--- config.mk ---
export PLATFORM = asap7
export DESIGN_NAME = iter_mdu
export DESIGN_NICKNAME = d
export VERILOG_FILES = /design/src/rtl/iter_mdu.sv
export SDC_FILE = /design/constraint.sdc
export NUM_CORES = 1
export LEC_CHECK = 0
export ABC_AREA = 1
export BUFFER_PORTS_ARGS = -buffer_cell BUFx2_ASAP7_75t_R
export CAP_MARGIN = 10
export CORE_MARGIN = 0.75
export CORE_UTILIZATION = 57
export CORNER = BC
export CTS_CLUSTER_SIZE = 12
export DETAILED_ROUTE_END_ITERATION = 8
export PLACE_DENSITY = 0.82
export SLEW_MARGIN = 20
export SYNTH_ARGS = -nofsm -noshare
export SYNTH_HDL_FRONTEND = slang
export SYNTH_SLANG_ARGS = --single-unit
--- constraint.sdc ---
# times in ps, capacitances in fF
create_clock -name clk -period 300 [get_ports clk]
set_input_delay 30 -clock clk [delete_from_list [all_inputs] [get_ports clk]]
set_output_delay 30 -clock clk [all_outputs]
set_load 3 [all_outputs]
--- src/rtl/iter_mdu.sv ---
// Iterative multiply/divide unit with HI/LO result registers.
// Each MUL/DIV retires one bit per cycle, then a FIX cycle applies the sign correction.
module iter_mdu #(
    parameter int WIDTH = 32
) (
    input  logic             clk,
    input  logic             reset,
    input  logic             start,
    input  logic [2:0]       op,
    input  logic [WIDTH-1:0] inA,
    input  logic [WIDTH-1:0] inB,
    output logic             busy,
    output logic             done,
    output logic [WIDTH-1:0] hi,
    output logic [WIDTH-1:0] lo,
    output logic [1:0]       dbg_state
);

    localparam int CW = $clog2(WIDTH);

    localparam logic [1:0] ST_IDLE = 2'd0;
    localparam logic [1:0] ST_MUL  = 2'd1;
    localparam logic [1:0] ST_DIV  = 2'd2;
    localparam logic [1:0] ST_FIX  = 2'd3;

    localparam logic [2:0] OP_MULTU = 3'b000;
    localparam logic [2:0] OP_MULT  = 3'b001;
    localparam logic [2:0] OP_DIVU  = 3'b010;
    localparam logic [2:0] OP_DIV   = 3'b011;
    localparam logic [2:0] OP_MTHI  = 3'b100;
    localparam logic [2:0] OP_MTLO  = 3'b101;

    logic [1:0]         state;
    logic [CW-1:0]      cnt;
    logic [2*WIDTH-1:0] p;
    logic [WIDTH-1:0]   mb;
    logic               neg_lo;
    logic               neg_hi;
    logic               dz;
    logic               is_div;

    logic               a_neg;
    logic               b_neg;
    logic [WIDTH-1:0]   a_mag;
    logic [WIDTH-1:0]   b_mag;
    logic [WIDTH:0]     mul_sum;
    logic [WIDTH:0]     div_sh;
    logic [WIDTH:0]     div_diff;
    logic               div_ge;
    logic [2*WIDTH-1:0] prod_fix;
    logic [WIDTH-1:0]   q_fix;
    logic [WIDTH-1:0]   r_fix;
    logic               last_step;

    assign busy      = (state != ST_IDLE);
    assign dbg_state = state;
    assign last_step = (cnt == CW'(WIDTH - 1));

    always_comb begin
        a_neg = op[0] & inA[WIDTH-1];
        b_neg = op[0] & inB[WIDTH-1];
        a_mag = a_neg ? -inA : inA;
        b_mag = b_neg ? -inB : inB;
    end

    // p holds {partial_hi, multiplier} for MUL and {remainder, quotient} for DIV.
    always_comb begin
        mul_sum  = {1'b0, p[2*WIDTH-1:WIDTH]} + {1'b0, (p[0] ? mb : {WIDTH{1'b0}})};
        div_sh   = {p[2*WIDTH-1:WIDTH], p[WIDTH-1]};
        div_diff = div_sh - {1'b0, mb};
        div_ge   = (div_sh >= {1'b0, mb});
    end

    always_comb begin
        prod_fix = neg_lo ? -p : p;
        q_fix    = dz ? {WIDTH{1'b1}} : (neg_lo ? -p[WIDTH-1:0] : p[WIDTH-1:0]);
        r_fix    = neg_hi ? -p[2*WIDTH-1:WIDTH] : p[2*WIDTH-1:WIDTH];
    end

    always_ff @(posedge clk or negedge reset) begin
        if (!reset) begin
            state  <= ST_IDLE;
            cnt    <= '0;
            p      <= '0;
            mb     <= '0;
            neg_lo <= 1'b0;
            neg_hi <= 1'b0;
            dz     <= 1'b0;
            is_div <= 1'b0;
            done   <= 1'b0;
            hi     <= '0;
            lo     <= '0;
        end else begin
            done <= 1'b0;
            case (state)
                ST_IDLE: begin
                    if (start) begin
                        case (op)
                            OP_MULTU, OP_MULT: begin
                                p      <= {{WIDTH{1'b0}}, b_mag};
                                mb     <= a_mag;
                                neg_lo <= a_neg ^ b_neg;
                                neg_hi <= 1'b0;
                                dz     <= 1'b0;
                                is_div <= 1'b0;
                                cnt    <= '0;
                                state  <= ST_MUL;
                            end
                            OP_DIVU, OP_DIV: begin
                                p      <= {{WIDTH{1'b0}}, a_mag};
                                mb     <= b_mag;
                                neg_lo <= a_neg ^ b_neg;
                                neg_hi <= a_neg;
                                dz     <= (inB == '0);
                                is_div <= 1'b1;
                                cnt    <= '0;
                                state  <= ST_DIV;
                            end
                            OP_MTHI: hi <= inA;
                            OP_MTLO: lo <= inA;
                            default: ;
                        endcase
                    end
                end
                ST_MUL: begin
                    p   <= {mul_sum, p[WIDTH-1:1]};
                    cnt <= cnt + CW'(1);
                    if (last_step) state <= ST_FIX;
                end
                ST_DIV: begin
                    // Restoring step; a zero divisor naturally yields all-ones quotient.
                    if (div_ge) p <= {div_diff[WIDTH-1:0], p[WIDTH-2:0], 1'b1};
                    else        p <= {div_sh[WIDTH-1:0], p[WIDTH-2:0], 1'b0};
                    cnt <= cnt + CW'(1);
                    if (last_step) state <= ST_FIX;
                end
                default: begin
                    if (is_div) begin
                        lo <= q_fix;
                        hi <= r_fix;
                    end else begin
                        {hi, lo} <= prod_fix;
                    end
                    done  <= 1'b1;
                    state <= ST_IDLE;
                end
            endcase
        end
    end

endmodule

--- asap7_excerpts/config.mk ---
# Some lines of asap7/config.mk
# The design's config.mk overrides what is set with ?=.
export DONT_USE_CELLS          = *x1p*_ASAP7* *xp*_ASAP7*
export DONT_USE_CELLS          += SDF* ICG*
export IO_PLACER_H             ?= M4
export IO_PLACER_V             ?= M5
export PLACE_DENSITY ?= 0.60
export MIN_ROUTING_LAYER       ?= M2
export MIN_CLK_ROUTING_LAYER   ?= M4
export MAX_ROUTING_LAYER       ?= M7
--- asap7_excerpts/tech.lef ---
# Some lines of asap7/lef/asap7_tech_1x_201209.lef
LAYER M2
  TYPE ROUTING ;
  DIRECTION HORIZONTAL ;
  WIDTH 0.018 ;
  PITCH 0.045 0.036 ;
END M2
LAYER M3
  TYPE ROUTING ;
  DIRECTION VERTICAL ;
  PITCH 0.036 ;
  WIDTH 0.018 ;
END M3
LAYER M4
  TYPE ROUTING ;
  DIRECTION HORIZONTAL ;
  PITCH 0.048 ;
  WIDTH 0.024 ;
END M4
LAYER M5
  TYPE ROUTING ;
  DIRECTION VERTICAL ;
  PITCH 0.048 ;
  WIDTH 0.024 ;
END M5
LAYER M6
  TYPE ROUTING ;
  DIRECTION HORIZONTAL ;
  PITCH 0.064 ;
  WIDTH 0.032 ;
END M6
LAYER M7
  TYPE ROUTING ;
  DIRECTION VERTICAL ;
  PITCH 0.064 ;
  WIDTH 0.032 ;
  TYPE ROUTING ;
  DIRECTION VERTICAL ;
END M7
# Some lines of asap7/lef/asap7sc7p5t_28_R_1x_220121a.lef
SITE asap7sc7p5t
  CLASS CORE ;
  SIZE 0.054 BY 0.270 ;
END asap7sc7p5t
--- asap7_excerpts/setRC.tcl ---
# Some lines of asap7/setRC.tcl
# Resistance in kohm and capacitance in fF, per um of wire. Final timing uses extracted values instead.
set_layer_rc -layer M2 -resistance 4.62311E-02 -capacitance 1.84542E-01
set_layer_rc -layer M3 -resistance 3.63251E-02 -capacitance 1.53955E-01
set_layer_rc -layer M4 -resistance 2.03083E-02 -capacitance 1.89434E-01
set_layer_rc -layer M5 -resistance 1.93005E-02 -capacitance 1.71593E-01
set_layer_rc -layer M6 -resistance 1.18619E-02 -capacitance 1.76146E-01
set_layer_rc -layer M7 -resistance 1.25311E-02 -capacitance 1.47030E-01
set_wire_rc -signal -resistance 3.23151E-02 -capacitance 1.73323E-01
set_wire_rc -clock -resistance 5.13971E-02 -capacitance 1.44549E-01
--- asap7_excerpts/cells.lib ---
/* Parts of the Liberty data used for synthesis and timing (excerpt, values as in the source).
   Cells: for some kinds of gate, the type with the most instances after synthesis (run 1). Some
   cells of the worst setup path after layout (run 1) are included. Some of that path's arcs have
   their delay table, with only the index points near the path's slews and loads. Further tables are
   examples, with their first few index points only. Units and nominal conditions, the same in each
   file, are given once. Other cells, attributes and tables are omitted. */
/* asap7/lib/NLDM/asap7sc7p5t_INVBUF_RVT_FF_nldm_220122.lib.gz */
library (asap7sc7p5t_INVBUF_RVT_FF_nldm_211120) {
  delay_model : table_lookup;
  capacitive_load_unit (1,ff);
  leakage_power_unit : "1pW";
  time_unit : "1ps";
  voltage_unit : "1V";
  nom_temperature : 0;
  nom_voltage : 0.77;
  operating_conditions (PVT_0P77V_0C) {
    process : 1;
    temperature : 0;
    voltage : 0.77;
  }
  lu_table_template (delay_template_7x7_x1) {
    variable_1 : input_net_transition;
    variable_2 : total_output_net_capacitance;
  }
  cell (BUFx3_ASAP7_75t_R) {
    area : 0.08748;
    pin (Y) {
      direction : output;
      function : "A";
      timing () {
        related_pin : "A";
        timing_sense : positive_unate;
        timing_type : combinational;
        cell_rise (delay_template_7x7_x1) {
          index_1 ("10, 20, 40, 80");
          index_2 ("5.76, 11.52, 23.04");
          values ( \
            "17.6644, 22.9715, 33.2555", \
            "20.3944, 25.6585, 35.9459", \
            "24.0605, 29.4169, 39.6587", \
            "28.8689, 34.2457, 44.549" \
          );
        }
        cell_fall (delay_template_7x7_x1) {
          index_1 ("80, 160, 320");
          index_2 ("2.88, 5.76");
          values ( \
            "29.7985, 32.795", \
            "38.8452, 42.1467", \
            "51.953, 55.6697" \
          );
        }
      }
    }
    pin (A) {
      direction : input;
      capacitance : 0.693513;
      rise_capacitance : 0.693366;
      fall_capacitance : 0.693513;
    }
  }
  cell (BUFx6f_ASAP7_75t_R) {
    area : 0.1458;
    pin (Y) {
      direction : output;
      function : "A";
      timing () {
        related_pin : "A";
        timing_sense : positive_unate;
        timing_type : combinational;
        cell_fall (delay_template_7x7_x1) {
          index_1 ("10, 20, 40, 80");
          index_2 ("46.08, 92.16");
          values ( \
            "31.841, 50.0699", \
            "34.9128, 53.1437", \
            "39.6808, 57.9089", \
            "46.4456, 64.7215" \
          );
        }
      }
    }
    pin (A) {
      direction : input;
      capacitance : 1.33316;
      rise_capacitance : 1.33316;
      fall_capacitance : 1.32962;
    }
  }
  cell (INVx1_ASAP7_75t_R) {
    area : 0.04374;
    leakage_power () {
      value : 32.6162;
    }
    pin (Y) {
      direction : output;
      function : "!A";
    }
    pin (A) {
      direction : input;
      capacitance : 0.683716;
      rise_capacitance : 0.683678;
      fall_capacitance : 0.683716;
    }
  }
  cell (INVx2_ASAP7_75t_R) {
    area : 0.05832;
    pin (Y) {
      direction : output;
      function : "!A";
      timing () {
        related_pin : "A";
        timing_sense : negative_unate;
        timing_type : combinational;
        cell_fall (delay_template_7x7_x1) {
          index_1 ("5, 10, 20, 40");
          index_2 ("5.76, 11.52, 23.04");
          values ( \
            "9.5891, 16.3103, 29.6125", \
            "11.1566, 17.8942, 31.1912", \
            "14.151, 21.0103, 34.3626", \
            "18.3764, 26.9845, 40.8532" \
          );
        }
      }
    }
    pin (A) {
      direction : input;
      capacitance : 1.32045;
      rise_capacitance : 1.31949;
      fall_capacitance : 1.32045;
    }
  }
}
/* asap7/lib/NLDM/asap7sc7p5t_SIMPLE_RVT_FF_nldm_211120.lib.gz */
library (asap7sc7p5t_SIMPLE_RVT_FF_nldm_250407) {
  lu_table_template (delay_template_7x7) {
    variable_1 : input_net_transition;
    variable_2 : total_output_net_capacitance;
  }
  power_lut_template (power_template_7x7) {
    variable_1 : input_transition_time;
    variable_2 : total_output_net_capacitance;
  }
  cell (AND2x2_ASAP7_75t_R) {
    area : 0.08748;
    pin (Y) {
      direction : output;
      function : "(A * B)";
      timing () {
        related_pin : "A";
        timing_sense : positive_unate;
        timing_type : combinational;
        cell_rise (delay_template_7x7) {
          index_1 ("10, 20");
          index_2 ("1.44, 2.88, 5.76");
          values ( \
            "15.6383, 18.1461, 22.4705", \
            "17.3846, 19.9057, 24.2429" \
          );
        }
      }
    }
    pin (A) {
      direction : input;
      capacitance : 0.565527;
      rise_capacitance : 0.565527;
      fall_capacitance : 0.554236;
    }
    pin (B) {
      direction : input;
      capacitance : 0.577011;
      rise_capacitance : 0.576139;
      fall_capacitance : 0.577011;
    }
  }
  cell (NAND2x1_ASAP7_75t_R) {
    area : 0.08748;
    cell_leakage_power : 73.0228;
    leakage_power () {
      value : 73.0228;
    }
    pin (Y) {
      direction : output;
      function : "(!A) + (!B)";
    }
    pin (A) {
      direction : input;
      capacitance : 1.07898;
      rise_capacitance : 1.07898;
      fall_capacitance : 1.04531;
    }
    pin (B) {
      direction : input;
      capacitance : 1.08055;
      rise_capacitance : 1.07894;
      fall_capacitance : 1.08055;
    }
  }
  cell (NOR2x1_ASAP7_75t_R) {
    area : 0.08748;
    cell_leakage_power : 45.8729;
    leakage_power () {
      value : 45.8729;
    }
    pin (Y) {
      direction : output;
      function : "(!A * !B)";
      internal_power () {
        related_pin : "B";
        rise_power (power_template_7x7) {
          index_1 ("5, 10");
          index_2 ("0.72, 1.44, 2.88");
          values ( \
            "0.582777, 0.596245, 0.607077", \
            "0.567803, 0.578972, 0.593691" \
          );
        }
      }
    }
    pin (A) {
      direction : input;
      capacitance : 1.08944;
      rise_capacitance : 1.05275;
      fall_capacitance : 1.08944;
    }
    pin (B) {
      direction : input;
      capacitance : 1.10419;
      rise_capacitance : 1.10419;
      fall_capacitance : 1.10223;
    }
  }
}
/* asap7/lib/NLDM/asap7sc7p5t_SEQ_RVT_FF_nldm_220123.lib */
library (asap7sc7p5t_SEQ_RVT_FF_nldm_220123) {
  lu_table_template (delay_template_7x7) {
    variable_1 : input_net_transition;
    variable_2 : total_output_net_capacitance;
  }
  cell (DFFASRHQNx1_ASAP7_75t_R) {
    area : 0.37908;
    pin (QN) {
      direction : output;
      function : "IQN";
      timing () {
        related_pin : "CLK";
        timing_sense : non_unate;
        timing_type : rising_edge;
        cell_rise (delay_template_7x7) {
          index_1 ("10, 20");
          index_2 ("0.72, 1.44, 2.88, 5.76");
          values ( \
            "38.459, 42.001, 47.8334, 57.5094", \
            "41.1668, 44.7092, 50.5411, 60.2201" \
          );
        }
      }
    }
    pin (CLK) {
      direction : input;
      capacitance : 0.503152;
      rise_capacitance : 0.503152;
      fall_capacitance : 0.502958;
    }
    pin (D) {
      direction : input;
      capacitance : 0.623429;
      rise_capacitance : 0.623429;
      fall_capacitance : 0.620511;
    }
    pin (RESETN) {
      direction : input;
      capacitance : 0.802909;
      rise_capacitance : 0.802909;
      fall_capacitance : 0.800303;
    }
    pin (SETN) {
      direction : input;
      capacitance : 1.16446;
      rise_capacitance : 1.16211;
      fall_capacitance : 1.16446;
    }
    ff (IQN,IQNN) {
      clear : "!SETN";
      clocked_on : "CLK";
      next_state : "!D";
      preset : "!RESETN";
    }
  }
}
; Use of the excerpt's cells after synthesis (run 1)
[synth_cells_by_type]
columns = lib_cell, count, area_um2
row1 = INVx1, 433, 18.939
row2 = NOR2x1, 321, 28.081
row3 = NAND2x1, 296, 25.894
row4 = DFFASRHQNx1, 172, 65.202
row5 = AND2x2, 105, 9.185
row6 = INVx2, 16, 0.933
row7 = BUFx3, 14, 1.225
row8 = BUFx6f, 13, 1.895
row9 = other types (35), 1383, 161.576
row10 = all cells, 2753, 312.931

; Worst setup path after layout (run 1), arc by arc
; With extracted wires. A load is pins plus wire; the timer also models wire resistance, so a delay can differ from the table's value at that load.
[layout_path_start]
path_kind = reg-to-output
launch_clk_at_ps = 67.5
[layout_arcs]
columns = lib_cell, arc, edges, wire_delay_in_ps, input_slew_ps, output_load_fF, arc_delay_ps, out_arrival_ps
row1 = DFFASRHQNx1, CLK to QN, rise to rise, 0.0, 13.3, 1.73, 44.0, 111.5
row2 = BUFx3, A to Y, rise to rise, 0.2, 20.4, 5.76, 20.3, 132.0
row3 = AND2x2, A to Y, rise to rise, 0.2, 15.2, 3.03, 19.2, 151.4
row4 = INVx2, A to Y, rise to fall, 0.1, 13.6, 9.36, 15.2, 166.8
row5 = BUFx6f, A to Y, fall to fall, 2.8, 28.9, 51.96, 23.1, 192.7
row6 = BUFx3, A to Y, fall to fall, 48.2, 153.9, 3.20, 38.4, 279.3
[layout_capture]
arrival_ps = 279.5
required_ps = 270.0
slack_ps = -9.5

==> metrics.log, run 1 <==
INFO  metric status = finished with violations
INFO  metric failed_checks = negative setup slack
INFO  metric row_count = 86
INFO  metric route.detailed.vias_per_inst = 8.200
INFO  metric final.min_clock_period = 309.5 ps
INFO  metric dp_cells = 3235
INFO  metric startpoint_type = flop
INFO  metric tritoncts_buffer_count = 17
INFO  metric layout-area-overhead-vs-synth = 13.16%
INFO  metric port_buffers = 137
INFO  metric finish.net_count = 3234
INFO  metric seq_area_frac_synth = 20.84%
INFO  metric tritoncts = done
INFO  metric cp-end-kind = output pin
INFO  metric finalSetupViolCount = 1
INFO  metric synth_top_area_share = 20.84%
INFO  metric insertion_delay = 71 ps
INFO  metric boundaryPins = 138
INFO  metric gpl.final_weighted_congestion = 0.6856
INFO  metric syn_area_per_cell = 0.1137 um^2
INFO  metric area.sequential = 65.20 um^2
INFO  metric cp_slowest_stage_delay = 44 ps
INFO  metric finish.cell_count_without_fillers = 3347
INFO  metric asyncSetResetFlopFracSynth = 100.0%
INFO  metric die_x_extent = 24.93 um
INFO  metric cts.htree.levels = 4
INFO  metric setup_slack = -9.527 ps
INFO  metric relSlewSlack = 35.32%
INFO  metric yosys.cell_types.count = 43
INFO  metric hold_path.class = primary input to flop
INFO  metric routed_wl = 9337 um
INFO  metric count_of_routing_violations_after_the_opening_detailed_route_iteration = 654
INFO  metric layout-drive-gt1-share = 28.94%
INFO  metric syn-instance-count = 2753
INFO  metric power_per_cell_area = 41660 mW/mm^2
INFO  metric crit_chain = BUFx3 -> AND2x2 -> INVx2 -> BUFx6f -> BUFx3
INFO  metric initial_core_util = 57.64%
INFO  metric multi_input_area = 218.8 um^2
INFO  metric critical-path-slowest-cell = DFFASRHQNx1_ASAP7_75t_R
INFO  metric globalRoutem3Util = 36.07%
INFO  metric timing.critical_path.required = 270 ps
INFO  metric placedInstanceArea = 337.2 um^2
INFO  metric grt_setup_unrepaired = yes
INFO  metric setup_total_negative_slack = -9.527 ps
INFO  metric synthFlopType = DFFASRHQNx1_ASAP7_75t_R
INFO  metric grtUsageTotal = 17.89%
INFO  metric wire_length_of_the_first_global_routing_pass = 13580 um
INFO  metric max_freq = 3231 MHz
INFO  metric synthMostInstantiatedCell = INVx1_ASAP7_75t_R
INFO  metric cts.path.max_buffers = 2
INFO  metric total_power = 14.75 mW
INFO  metric grt_remaining_overflow = 0
INFO  metric top_usage_layer = M2
INFO  metric post_route_antenna_net_violation_count = 0
INFO  metric netlist_area_before_placement = 312.9 um^2
INFO  metric grt_max_degree = 56
INFO  metric antenna_cells_inserted = 0
INFO  metric grt.m4_usage = 5.483%
INFO  metric slew_viol_final = 0
INFO  metric worst-setup-path-type = flop to output pin
INFO  metric first_global_vias = 23910
INFO  metric avgRoutedWirePerCell = 2.790 um
INFO  metric hpwl = 7593 um
INFO  metric worst_slew_pin_slew = 207.0 ps
INFO  metric coreArea = 542.9 um^2
INFO  metric die_height = 24.93 um
INFO  metric detailedRoute.firstPassIterationCount = 4
INFO  metric power_leakage = 203.4 nW
INFO  metric yosys_register_bits = 172
INFO  metric detail_route.drc_violations = 0
INFO  metric fin_skew = 14.79 ps
INFO  metric crit_path_frequent_cell = BUFx3_ASAP7_75t_R
INFO  metric finalInstanceArea = 354.1 um^2
INFO  metric yosys-top-cells-count = INVx1_ASAP7_75t_R (433), NOR2x1_ASAP7_75t_R (321), NAND2x1_ASAP7_75t_R (296)
INFO  metric finalCritPeriodShare = 103.2%
INFO  metric synthesis.yosys.warnings = 1
INFO  metric synth.top_cells.by_area = DFFASRHQNx1_ASAP7_75t_R (21%), AOI21x1_ASAP7_75t_R (10%), NOR2x1_ASAP7_75t_R (9.0%)
INFO  metric cts_root_buffer = BUFx8_ASAP7_75t_R
INFO  metric groute.layer.m2.usage = 40.05%
INFO  metric worst-endpoint-arrival = 280 ps
INFO  metric path_clk_slew = 13 ps
INFO  metric die_area = 621.5 um^2
INFO  metric cts.sinks = 172
INFO  metric vias = 27450
INFO  metric worst_ir_drop_vdd = 16.92 mV
INFO  metric synthDominantAreaCellType = DFFASRHQNx1_ASAP7_75t_R
INFO  metric max_cap_viol_count = 0
INFO  metric critPathMaxFanout = 50
INFO  metric fillCellCount = 2632
INFO  metric hold_vio_cnt_final = 0
==> layout make-up <==
cell class / instances / area share [%]
Clock inverter: 13 / 0.7370
Timing Repair Buffer: 346 / 8.259
Clock buffer: 19 / 1.597
Multi-Input combinational cell: 2004 / 61.80
Tap cell: 172 / 1.416
Sequential cell: 172 / 18.41
Tie cell: 172 / 2.125
Inverter: 449 / 5.657
==> registers in the layout (all words and copies together), names as in the netlist <==
signal	flops
done	1
dz	1
cnt	5
neg_hi	1
mb	32
neg_lo	1
p	64
lo	32
hi	32
is_div	1
dbg_state	2
==> path summary, 6_finish.rpt <==
path	startpoint	cells after the start	slack, ps	to
max	dbg_state[1]$_DFFE_PN0P_	5	-10	busy
min	inA[30]	4	0.2	hi[30]$_DFFE_PN0P_
max reg2reg	mb[15]$_DFFE_PN0P_	14	3	p[56]$_DFFE_PN0P_
min reg2reg	lo[2]$_DFFE_PN0P_	1	40	lo[2]$_DFFE_PN0P_
max in group asynchronous	reset	4	234	lo[24]$_DFFE_PN0P_
min in group asynchronous	reset	4	7	lo[26]$_DFFE_PN0P_
==> cell families (layout without fill, tap and decap cells) <==
group	Yosys count	after routing	synth area share, %
xor+xnor	156	156	8.014
fa+ha+maj	5	5	0.2563
flops	172	172	20.84
buf+inv	576	827	9.761
compound gates	895	895	32.66
simple gates	948	948	28.46
other cells	1	172	0.01398
==> timing repair <==
item / 4_1_cts / 5_1_grt
resized for setup: 0 / 44
hold endpoints to repair: 55 / 3
pin swaps: 0 / 22
hold buffers: 26 / 3
setup endpoints to repair: 20 / 33
setup buffers: 2 / 49
==> critical path, delay by kind of cell (launching register included) <==
family / cells / cell delay (ps)
buf+inv: 4 / 97
flops: 1 / 44
simple gates: 1 / 19
==> where the power goes <==
group          switching [mW]  total, mW  internal, mW  leakage (nW)
combinational            6.90       11.7          4.78           176
clock                   0.450       1.03         0.582          6.84
sequential              0.485       2.04          1.56          20.3
==> stage by stage <==
| stage | hold WS [ps] | utilization, % | setup slack, ps |
|---|---|---|---|
| finish | 0.2355 | 65.22 | -9.527 |
| global route | 0.4743 | 65.22 | -3.268 |
| CTS | 0.1505 | 64.03 | 0.2740 |
| detailed placement | 39.55 | 62.11 | -1.360 |
| global placement | 39.50 | 62.11 | 3.421 |
| floorplan | 13.10 | - | 19.24 |
==> routing by layer <==
layer / share of wire, % / vias up / wire length, um
M1: - / 9628 / -
M2: 29 / 14560 / 2747
M3: 49 / 2884 / 4556
M4: 17 / 354 / 1549
M5: 5.0 / 17 / 463
M6: 0.21 / 0 / 20
M7: 0 / - / 0
==> cells in the final DEF (no fill, tap or decap), types with 26 or more instances in the layout <==
master,n
AND2x2_ASAP7_75t_R,105
AND3x1_ASAP7_75t_R,68
AO21x1_ASAP7_75t_R,150
AO221x1_ASAP7_75t_R,34
AOI21x1_ASAP7_75t_R,273
AOI22x1_ASAP7_75t_R,44
BUFx2_ASAP7_75t_R,164
BUFx3_ASAP7_75t_R,163
DFFASRHQNx1_ASAP7_75t_R,172
INVx1_ASAP7_75t_R,423
NAND2x1_ASAP7_75t_R,281
NAND2x2_ASAP7_75t_R,26
NAND3x1_ASAP7_75t_R,43
NOR2x1_ASAP7_75t_R,308
NOR2x2_ASAP7_75t_R,30
OA21x2_ASAP7_75t_R,152
OAI21x1_ASAP7_75t_R,189
TIEHIx1_ASAP7_75t_R,172
XNOR2x2_ASAP7_75t_R,35
XOR2x2_ASAP7_75t_R,117
No activity file was read; power rests on OpenSTA's default activity.
==> run 2: changes to the inputs <==
--- a/config.mk
+++ b/config.mk
@@ -9,11 +9,11 @@
 export BUFFER_PORTS_ARGS = -buffer_cell BUFx2_ASAP7_75t_R
 export CAP_MARGIN = 10
 export CORE_MARGIN = 0.75
-export CORE_UTILIZATION = 57
+export CORE_UTILIZATION = 60
 export CORNER = BC
 export CTS_CLUSTER_SIZE = 12
 export DETAILED_ROUTE_END_ITERATION = 8
-export PLACE_DENSITY = 0.82
+export PLACE_DENSITY = 0.86
 export SLEW_MARGIN = 20
 export SYNTH_ARGS = -nofsm -noshare
 export SYNTH_HDL_FRONTEND = slang
==> run 2 against run 1 <==
Against the previous run: the run still ends with negative setup slack unresolved; critical path depth decreased by 1; sequential share of layout area increased by 0.29 points; routed wire length decreased by 3.2%; flip-flop and latch count unchanged; count of clock-buffer cells in the layout increased by 2; die area decreased by 4.7%; hold slack improved by 3.7 ps; sequential power about the same; total power decreased by 1.9%; first-iteration DRC count decreased by 1.5%; combinational power about the same; via count decreased by 1.9%; critical endpoint unchanged; largest cell class unchanged.
==> metrics.log, run 2 (synthesis results as in run 1) <==
INFO  metric status = finished with violations (unchanged)
INFO  metric failed_checks = negative setup slack (unchanged)
INFO  metric slew_viol_final = 0 (unchanged)
INFO  metric net_switching_power_of_the_design = 7.705 mW (was 7.837 mW)
INFO  metric critical_path_depth = 4 (was 5)
INFO  metric layout-area-overhead-vs-synth = 11.42% (was 13.16%)
INFO  metric timing.critical_path.required = 270 ps (about the same)
INFO  metric finalInstanceArea = 348.7 um^2 (was 354.1 um^2)
INFO  metric relSlewSlack = 39.98% (was 35.32%)
INFO  metric dp_worst_setup_slack = 6.397 ps (was -1.360 ps)
INFO  metric setup_slack = -4.291 ps (was -9.527 ps)
INFO  metric layout.cells.most_common_list = INVx1_ASAP7_75t_R (428), NOR2x1_ASAP7_75t_R (314), NAND2x1_ASAP7_75t_R (282) (was INVx1_ASAP7_75t_R (423), NOR2x1_ASAP7_75t_R (308), NAND2x1_ASAP7_75t_R (281))
INFO  metric coreArea = 516.8 um^2 (was 542.9 um^2)
INFO  metric hold_path.class = primary input to flop (unchanged)
INFO  metric worst_slew_pin_slew = 192.1 ps (was 207.0 ps)
INFO  metric detail_route.drc_violations = 0 (unchanged)
INFO  metric hold_path_depth = 4 (unchanged)
INFO  metric insertion_delay = 67 ps (was 71 ps)
INFO  metric max_freq = 3286 MHz (was 3231 MHz)
INFO  metric cp_slowest_stage_delay = 52 ps (was 44 ps)
INFO  metric regMostFlops = p (unchanged)
INFO  metric comb_power_share = 78.8% (was 79.2%)
INFO  metric reg2reg_depth = 12 (was 14)
INFO  metric vias = 26930 (was 27450)
INFO  metric port_buffers = 137 (unchanged)
INFO  metric cts.sinks = 172 (unchanged)
INFO  metric dp_cells = 3228 (was 3235)
INFO  metric grt_remaining_overflow = 0 (unchanged)
INFO  metric count_of_routing_violations_after_the_opening_detailed_route_iteration = 644 (was 654)
INFO  metric boundaryPins = 138 (unchanged)
INFO  metric finish.cell_count_without_fillers = 3296 (was 3347)
INFO  metric finalSetupViolCount = 1 (unchanged)
INFO  metric most_frequent_standard_cell_in_the_layout_excluding_fill_and_tap_cells = INVx1_ASAP7_75t_R (unchanged)
INFO  metric avgRoutedWirePerCell = 2.743 um (was 2.790 um)
INFO  metric die_x_extent = 24.34 um (was 24.93 um)
INFO  metric max_cap_viol_count = 0 (unchanged)
INFO  metric largest_register_ffs = 64 (unchanged)
INFO  metric crit_chain = AND2x2 -> INVx2 -> BUFx6f -> BUFx4f (was BUFx3 -> AND2x2 -> INVx2 -> BUFx6f -> BUFx3)
INFO  metric final.min_clock_period = 304.3 ps (was 309.5 ps)
INFO  metric power_per_cell_area = 41520 mW/mm^2 (was 41660 mW/mm^2)
INFO  metric die_height = 24.34 um (was 24.93 um)
INFO  metric die_area = 592.3 um^2 (was 621.5 um^2)
INFO  metric cts.path.max_buffers = 2 (unchanged)
INFO  metric total_power = 14.48 mW (was 14.75 mW)
INFO  metric cp.buffers_inverters = 3 (was 4)
INFO  metric setup_total_negative_slack = -4.291 ps (was -9.527 ps)
INFO  metric worst-setup-path-type = flop to output pin (unchanged)
INFO  metric route.detailed.vias_per_inst = 8.171 (was 8.200)
INFO  metric p_int = 6.772 mW (was 6.917 mW)
INFO  metric routed_wl = 9041 um (was 9337 um)
INFO  metric grt_setup_unrepaired = yes (unchanged)
INFO  metric path_clk_slew = 12 ps (was 13 ps)
INFO  metric initial_core_util = 60.55% (was 57.64%)
INFO  metric cp-end-kind = output pin (unchanged)
INFO  metric post_route_antenna_net_violation_count = 0 (unchanged)
INFO  metric cts_root_buffer = BUFx8_ASAP7_75t_R (unchanged)
INFO  metric tritoncts_buffer_count = 17 (unchanged)
INFO  metric worst-endpoint-arrival = 274 ps (was 280 ps)
INFO  metric fillCellCount = 2328 (was 2632)
INFO  metric finish.net_count = 3188 (was 3234)
INFO  metric wl_m3 = 4385 um (was 4556 um)
INFO  metric cts.htree.levels = 4 (unchanged)
INFO  metric startpoint_type = flop (unchanged)
INFO  metric sw_frac_of_total = 53.22% (was 53.12%)
INFO  metric critPathMaxFanout = 62 (was 50)
INFO  metric grtUsageTotal = 18.43% (was 17.89%)
INFO  metric finalCritPeriodShare = 101.4% (was 103.2%)
INFO  metric fin_skew = 9.047 ps (was 14.79 ps)
INFO  metric row_count = 84 (was 86)
INFO  metric gpl.final_weighted_congestion = 0.7059 (was 0.6856)
INFO  metric first_global_vias = 23970 (was 23910)
INFO  metric m4_routed_wirelength = 1614 um (was 1549 um)
INFO  metric power.sequential.fraction = 14.2% (was 13.8%)
INFO  metric antenna_cells_inserted = 0 (unchanged)
INFO  metric tritoncts = done (unchanged)
INFO  metric wl_m2 = 2568 um (was 2747 um)
INFO  metric hpwl = 7408 um (was 7593 um)
INFO  metric detailedRoute.firstPassIterationCount = 5 (was 4)
INFO  metric critical-path-slowest-cell = DFFASRHQNx1_ASAP7_75t_R (unchanged)
INFO  metric placedInstanceArea = 336.9 um^2 (was 337.2 um^2)
INFO  metric grt_max_degree = 68 (was 56)
INFO  metric cp_top_family = buffers and inverters (unchanged)
INFO  metric worst_ir_drop_vdd = 15.37 mV (was 16.92 mV)
INFO  metric wire_length_of_the_first_global_routing_pass = 13370 um (was 13580 um)
INFO  metric power_leakage = 198.7 nW (was 203.4 nW)
INFO  metric layout-drive-gt1-share = 27.43% (was 28.94%)
INFO  metric hold_vio_cnt_final = 0 (unchanged)
INFO  metric clock_power_share = 6.9% (was 7.0%)
==> run 2: metal layers <==
layer / up-vias / GRT usage [%] / part of all wire [%]
M5: 6 / 6.087 / 5.2
M7: - / 0 / 0
M2: 14270 / 39.15 / 28
M6: 0 / 0 / 0.022
M1: 9537 / - / -
M3: 2783 / 37.21 / 49
M4: 339 / 7.696 / 18
==> run 2: worst paths after layout <==
check	startpoint	to	slack (ps)
setup / recovery	dbg_state[0]$_DFFE_PN0P_	busy	-4
hold / removal	inB[29]	dz$_DFFE_PN0P_	4
setup reg to reg	p[58]$_DFFE_PN0P_	p[61]$_DFFE_PN0P_	5
hold reg to reg	lo[15]$_DFFE_PN0P_	lo[15]$_DFFE_PN0P_	40
max in group asynchronous	reset	hi[16]$_DFFE_PN0P_	245
min in group asynchronous	reset	lo[22]$_DFFE_PN0P_	9
==> run 2: worst min-delay path, cell delays in order <==
cell and delay (ps):
BUFx2_ASAP7_75t_R 12, INVx1_ASAP7_75t_R 8, AND4x1_ASAP7_75t_R 12, AO32x1_ASAP7_75t_R 17
==> run 2: layout make-up <==
type | count | area [um^2] | share of cell area [%]
clock buffers | 21 | 5.905 | 1.694
clock inverters | 10 | 1.618 | 0.4642
inverters | 449 | 19.96 | 5.725
multi-input cells | 2004 | 218.4 | 62.64
flip-flops and latches | 172 | 65.20 | 18.70
well taps | 168 | 4.899 | 1.405
tie cells | 172 | 7.523 | 2.158
repair buffers | 300 | 25.17 | 7.218
==> run 2: per-stage QoR <==
step / util, % / hold WS (ps)
floorplan: - / 13.10
global placement: 65.18 / 37.19
detailed placement: 65.18 / 37.08
CTS: 66.93 / 0.1985
global route: 67.46 / 2.738
finish: 67.46 / 3.957
==> run 2: power by group through the flow <==
stage                     registers [mW]  clock network, mW  logic [mW]
after floorplan                     1.95                  0        9.51
after global placement              2.05                  0        10.9
after detailed placement            2.05                  0        11.0
after CTS                           2.04               1.00        11.1
after global routing                2.07               1.03        11.7
final                               2.06               1.00        11.4
==> run 2: repair_timing <==
item,in CTS,in global routing
setup endpoints to repair,0,28
hold buffers,21,0
setup buffers,0,16
gates resized for setup,0,28
hold endpoints to repair,38,0
==> run 3: changes to the inputs <==
--- a/config.mk
+++ b/config.mk
@@ -6,14 +6,14 @@
 export NUM_CORES = 1
 export LEC_CHECK = 0
 export ABC_AREA = 1
-export BUFFER_PORTS_ARGS = -buffer_cell BUFx2_ASAP7_75t_R
 export CAP_MARGIN = 10
 export CORE_MARGIN = 0.75
 export CORE_UTILIZATION = 60
 export CORNER = BC
 export CTS_CLUSTER_SIZE = 12
 export DETAILED_ROUTE_END_ITERATION = 8
-export PLACE_DENSITY = 0.86
+export DONT_BUFFER_PORTS = 1
+export PLACE_DENSITY = 0.83
 export SLEW_MARGIN = 20
 export SYNTH_ARGS = -nofsm -noshare
 export SYNTH_HDL_FRONTEND = slang
==> run 3 against run 2 <==
Against the previous run: the flow now finishes without violations; register-to-register slack barely moved; clock skew rose by 7.4 ps; sequential share of layout area fell by 0.092 points; worst setup slack improved by 8.2 ps; total power rose by 0.58%; utilization rose by 0.33 points; critical path depth rose by 4; critical path type is now flop to flop; largest cell class unchanged.
==> metrics.log, run 3 (synthesis results as in run 1) <==
INFO  metric tritoncts_buffer_count = 17 (unchanged)
INFO  metric grt.m4_usage = 6.689% (was 7.696%)
INFO  metric total_power = 14.56 mW (was 14.48 mW)
INFO  metric power.sequential.fraction = 14.1% (was 14.2%)
INFO  metric startpoint_type = flop (unchanged)
INFO  metric power_leakage = 200.5 nW (was 198.7 nW)
INFO  metric setup.worst_path.start = dbg_state[1]$_DFFE_PN0P_ (was dbg_state[0]$_DFFE_PN0P_)
INFO  metric regMostFlops = p (unchanged)
INFO  metric timing.critical_path.required = 343 ps (was 270 ps)
INFO  metric globalRoutem3Util = 37.85% (was 37.21%)
INFO  metric finalCritPeriodShare = 98.71% (was 101.4%)
INFO  metric die_height = 24.34 um (unchanged)
INFO  metric worst-setup-path-type = flop to flop (was flop to output pin)
INFO  metric wl_m3 = 4563 um (was 4385 um)
INFO  metric critPathMaxFanout = 55 (was 62)
INFO  metric boundaryPins = 138 (unchanged)
INFO  metric wl_m2 = 2675 um (was 2568 um)
INFO  metric hpwl = 7350 um (was 7408 um)
INFO  metric tritoncts = done (unchanged)
INFO  metric detailedRoute.firstPassIterationCount = 4 (was 5)
INFO  metric cts.path.max_buffers = 2 (unchanged)
INFO  metric worstHoldStart = inB[26] (was inB[29])
INFO  metric path_clk_slew = 13 ps (was 12 ps)
INFO  metric detail_route.drc_violations = 0 (unchanged)
INFO  metric max_freq = 3377 MHz (was 3286 MHz)
INFO  metric coreArea = 516.8 um^2 (unchanged)
INFO  metric m4_routed_wirelength = 1661 um (was 1614 um)
INFO  metric max_cap_viol_count = 0 (unchanged)
INFO  metric port_buffers = 0 (was 137)
INFO  metric p_int = 6.813 mW (was 6.772 mW)
INFO  metric hold_path.class = primary input to flop (unchanged)
INFO  metric fin_skew = 16.46 ps (was 9.047 ps)
INFO  metric utilization = 67.80% (was 67.46%)
INFO  metric layout-drive-gt1-share = 27.32% (was 27.43%)
INFO  metric most_frequent_standard_cell_in_the_layout_excluding_fill_and_tap_cells = INVx1_ASAP7_75t_R (unchanged)
INFO  metric finalInstanceArea = 350.4 um^2 (was 348.7 um^2)
INFO  metric layout.cells.most_common_list = INVx1_ASAP7_75t_R (427), NOR2x1_ASAP7_75t_R (316), NAND2x1_ASAP7_75t_R (284) (was INVx1_ASAP7_75t_R (428), NOR2x1_ASAP7_75t_R (314), NAND2x1_ASAP7_75t_R (282))
INFO  metric sw_frac_of_total = 53.21% (was 53.22%)
INFO  metric route.detailed.vias_per_inst = 8.307 (was 8.171)
INFO  metric relSlewSlack = 35.97% (was 39.98%)
INFO  metric cts_root_buffer = BUFx8_ASAP7_75t_R (unchanged)
INFO  metric groute.layer.m2.usage = 41.10% (was 39.15%)
INFO  metric row_count = 84 (unchanged)
INFO  metric vias = 27360 (was 26930)
INFO  metric r2r_path_start = dbg_state[1]$_DFFE_PN0P_ (was p[58]$_DFFE_PN0P_)
INFO  metric clock_power_share = 7.2% (was 6.9%)
INFO  metric worst_ir_drop_vdd = 14.26 mV (was 15.37 mV)
INFO  metric top_usage_layer = M2 (unchanged)
INFO  metric comb_power_share = 78.6% (was 78.8%)
INFO  metric layout-area-overhead-vs-synth = 11.97% (was 11.42%)
INFO  metric cts.sinks = 172 (unchanged)
INFO  metric first_global_vias = 23740 (was 23970)
INFO  metric avgRoutedWirePerCell = 2.828 um (was 2.743 um)
INFO  metric worst_slew_pin_slew = 204.9 ps (was 192.1 ps)
INFO  metric grt_max_degree = 165 (was 68)
INFO  metric routed_wl = 9314 um (was 9041 um)
INFO  metric slew_viol_final = 0 (unchanged)
INFO  metric status = complete, no violations (was finished with violations)
INFO  metric die_area = 592.3 um^2 (unchanged)
INFO  metric die_x_extent = 24.34 um (unchanged)
INFO  metric net_switching_power_of_the_design = 7.748 mW (was 7.705 mW)
INFO  metric count_of_routing_violations_after_the_opening_detailed_route_iteration = 720 (was 644)
INFO  metric antenna_cells_inserted = 0 (unchanged)
INFO  metric finish.net_count = 3185 (was 3188)
INFO  metric initial_core_util = 60.55% (unchanged)
INFO  metric largest_register_ffs = 64 (unchanged)
INFO  metric cp-end-kind = flop (was output pin)
INFO  metric finalSetupViolCount = 0 (was 1)
INFO  metric wire_length_of_the_first_global_routing_pass = 13480 um (was 13370 um)
INFO  metric gpl.final_weighted_congestion = 0.6721 (was 0.7059)
INFO  metric insertion_delay = 71 ps (was 67 ps)
INFO  metric grtUsageTotal = 18.67% (was 18.43%)
INFO  metric final.min_clock_period = 296.1 ps (was 304.3 ps)
INFO  metric placedInstanceArea = 327.1 um^2 (was 336.9 um^2)
INFO  metric cts.htree.levels = 4 (unchanged)
INFO  metric grt_setup_unrepaired = yes (unchanged)
INFO  metric worst-endpoint-arrival = 339 ps (was 274 ps)
INFO  metric power_per_cell_area = 41560 mW/mm^2 (was 41520 mW/mm^2)
INFO  metric post_route_antenna_net_violation_count = 0 (unchanged)
INFO  metric grt_remaining_overflow = 0 (unchanged)
INFO  metric hold_vio_cnt_final = 0 (unchanged)
[run 3: cell types whose count changed in the layout (fill, tap and decap cells not counted), sizes merged]
cell,delta
CKINVDC,+4
BUF,-4
INV,-2
[run 3: worst paths after layout]
check,to,slack (ps),cells after the start
min in group asynchronous,lo[14]$_DFFE_PN0P_,8,5
worst max register to register,p[55]$_DFFE_PN0P_,4,8
worst max-delay path,p[55]$_DFFE_PN0P_,4,8
max in group asynchronous,p[48]$_DFFE_PN0P_,186,6
worst min-delay path,p[26]$_DFFE_PN0P_,2,5
worst min register to register,lo[14]$_DFFE_PN0P_,40,1
[run 3: cell type report]
class / instances / area, um^2
fillers: 2350 / 166.4
repair buffers: 297 / 25.82
clock buffers: 20 / 5.890
inverters: 449 / 19.99
tie cells: 172 / 7.523
multi-input cells: 2004 / 218.2
well taps: 168 / 4.899
clock inverters: 12 / 2.829
flip-flops and latches: 172 / 65.20
[run 3: per-stage QoR]
step / hold slack (ps) / setup slack, ps / TNS, ps / instances
2_1_floorplan: 13.10 / 19.24 / 0 / 2924
3_3_place_gp: 21.01 / 3.860 / 0 / 3097
3_5_place_dp: 21.11 / -5.051 / -20.66 / 3097
4_1_cts: 0.2197 / 3.892 / 0 / 3240
5_1_grt: 0.4566 / -5.275 / -15.28 / 3294
6_report: 2.308 / 3.869 / 0 / 3294
[run 3: power by group through the flow]
stage,Sequential (mW),Clock [mW],Combinational (mW)
2_1_floorplan,1.95,0,9.51
3_3_place_gp,2.06,0,10.7
3_5_place_dp,2.06,0,10.8
4_1_cts,2.05,1.05,11.0
5_1_grt,2.07,1.08,11.7
6_report,2.06,1.05,11.4
[run 3: what timing repair did]
action	CTS	global route
pin swaps	0	30
hold buffers	110	14
cloned	0	1
setup buffers	1	37
hold endpoints to repair	282	33
endpoints found under the setup margin	11	38
[run 3: metal layers]
layer  up-vias  part of all wire, %
M4         314                   18
M1        9530                    -
M2       14520                   29
M6           4                0.032
M3        2988                   49
M5          10                  4.3
M7           -                0.054
[run 3: worst max-delay path, cell delays in order, from the launching register on]
cell                     delay [ps]
DFFASRHQNx1_ASAP7_75t_R          52
INVx1_ASAP7_75t_R                26
NOR2x1_ASAP7_75t_R               21
NOR2x1_ASAP7_75t_R               16
BUFx6f_ASAP7_75t_R               25
NAND2x2_ASAP7_75t_R              19
BUFx6f_ASAP7_75t_R               29
NOR2x1_ASAP7_75t_R               26
AOI21x1_ASAP7_75t_R              15
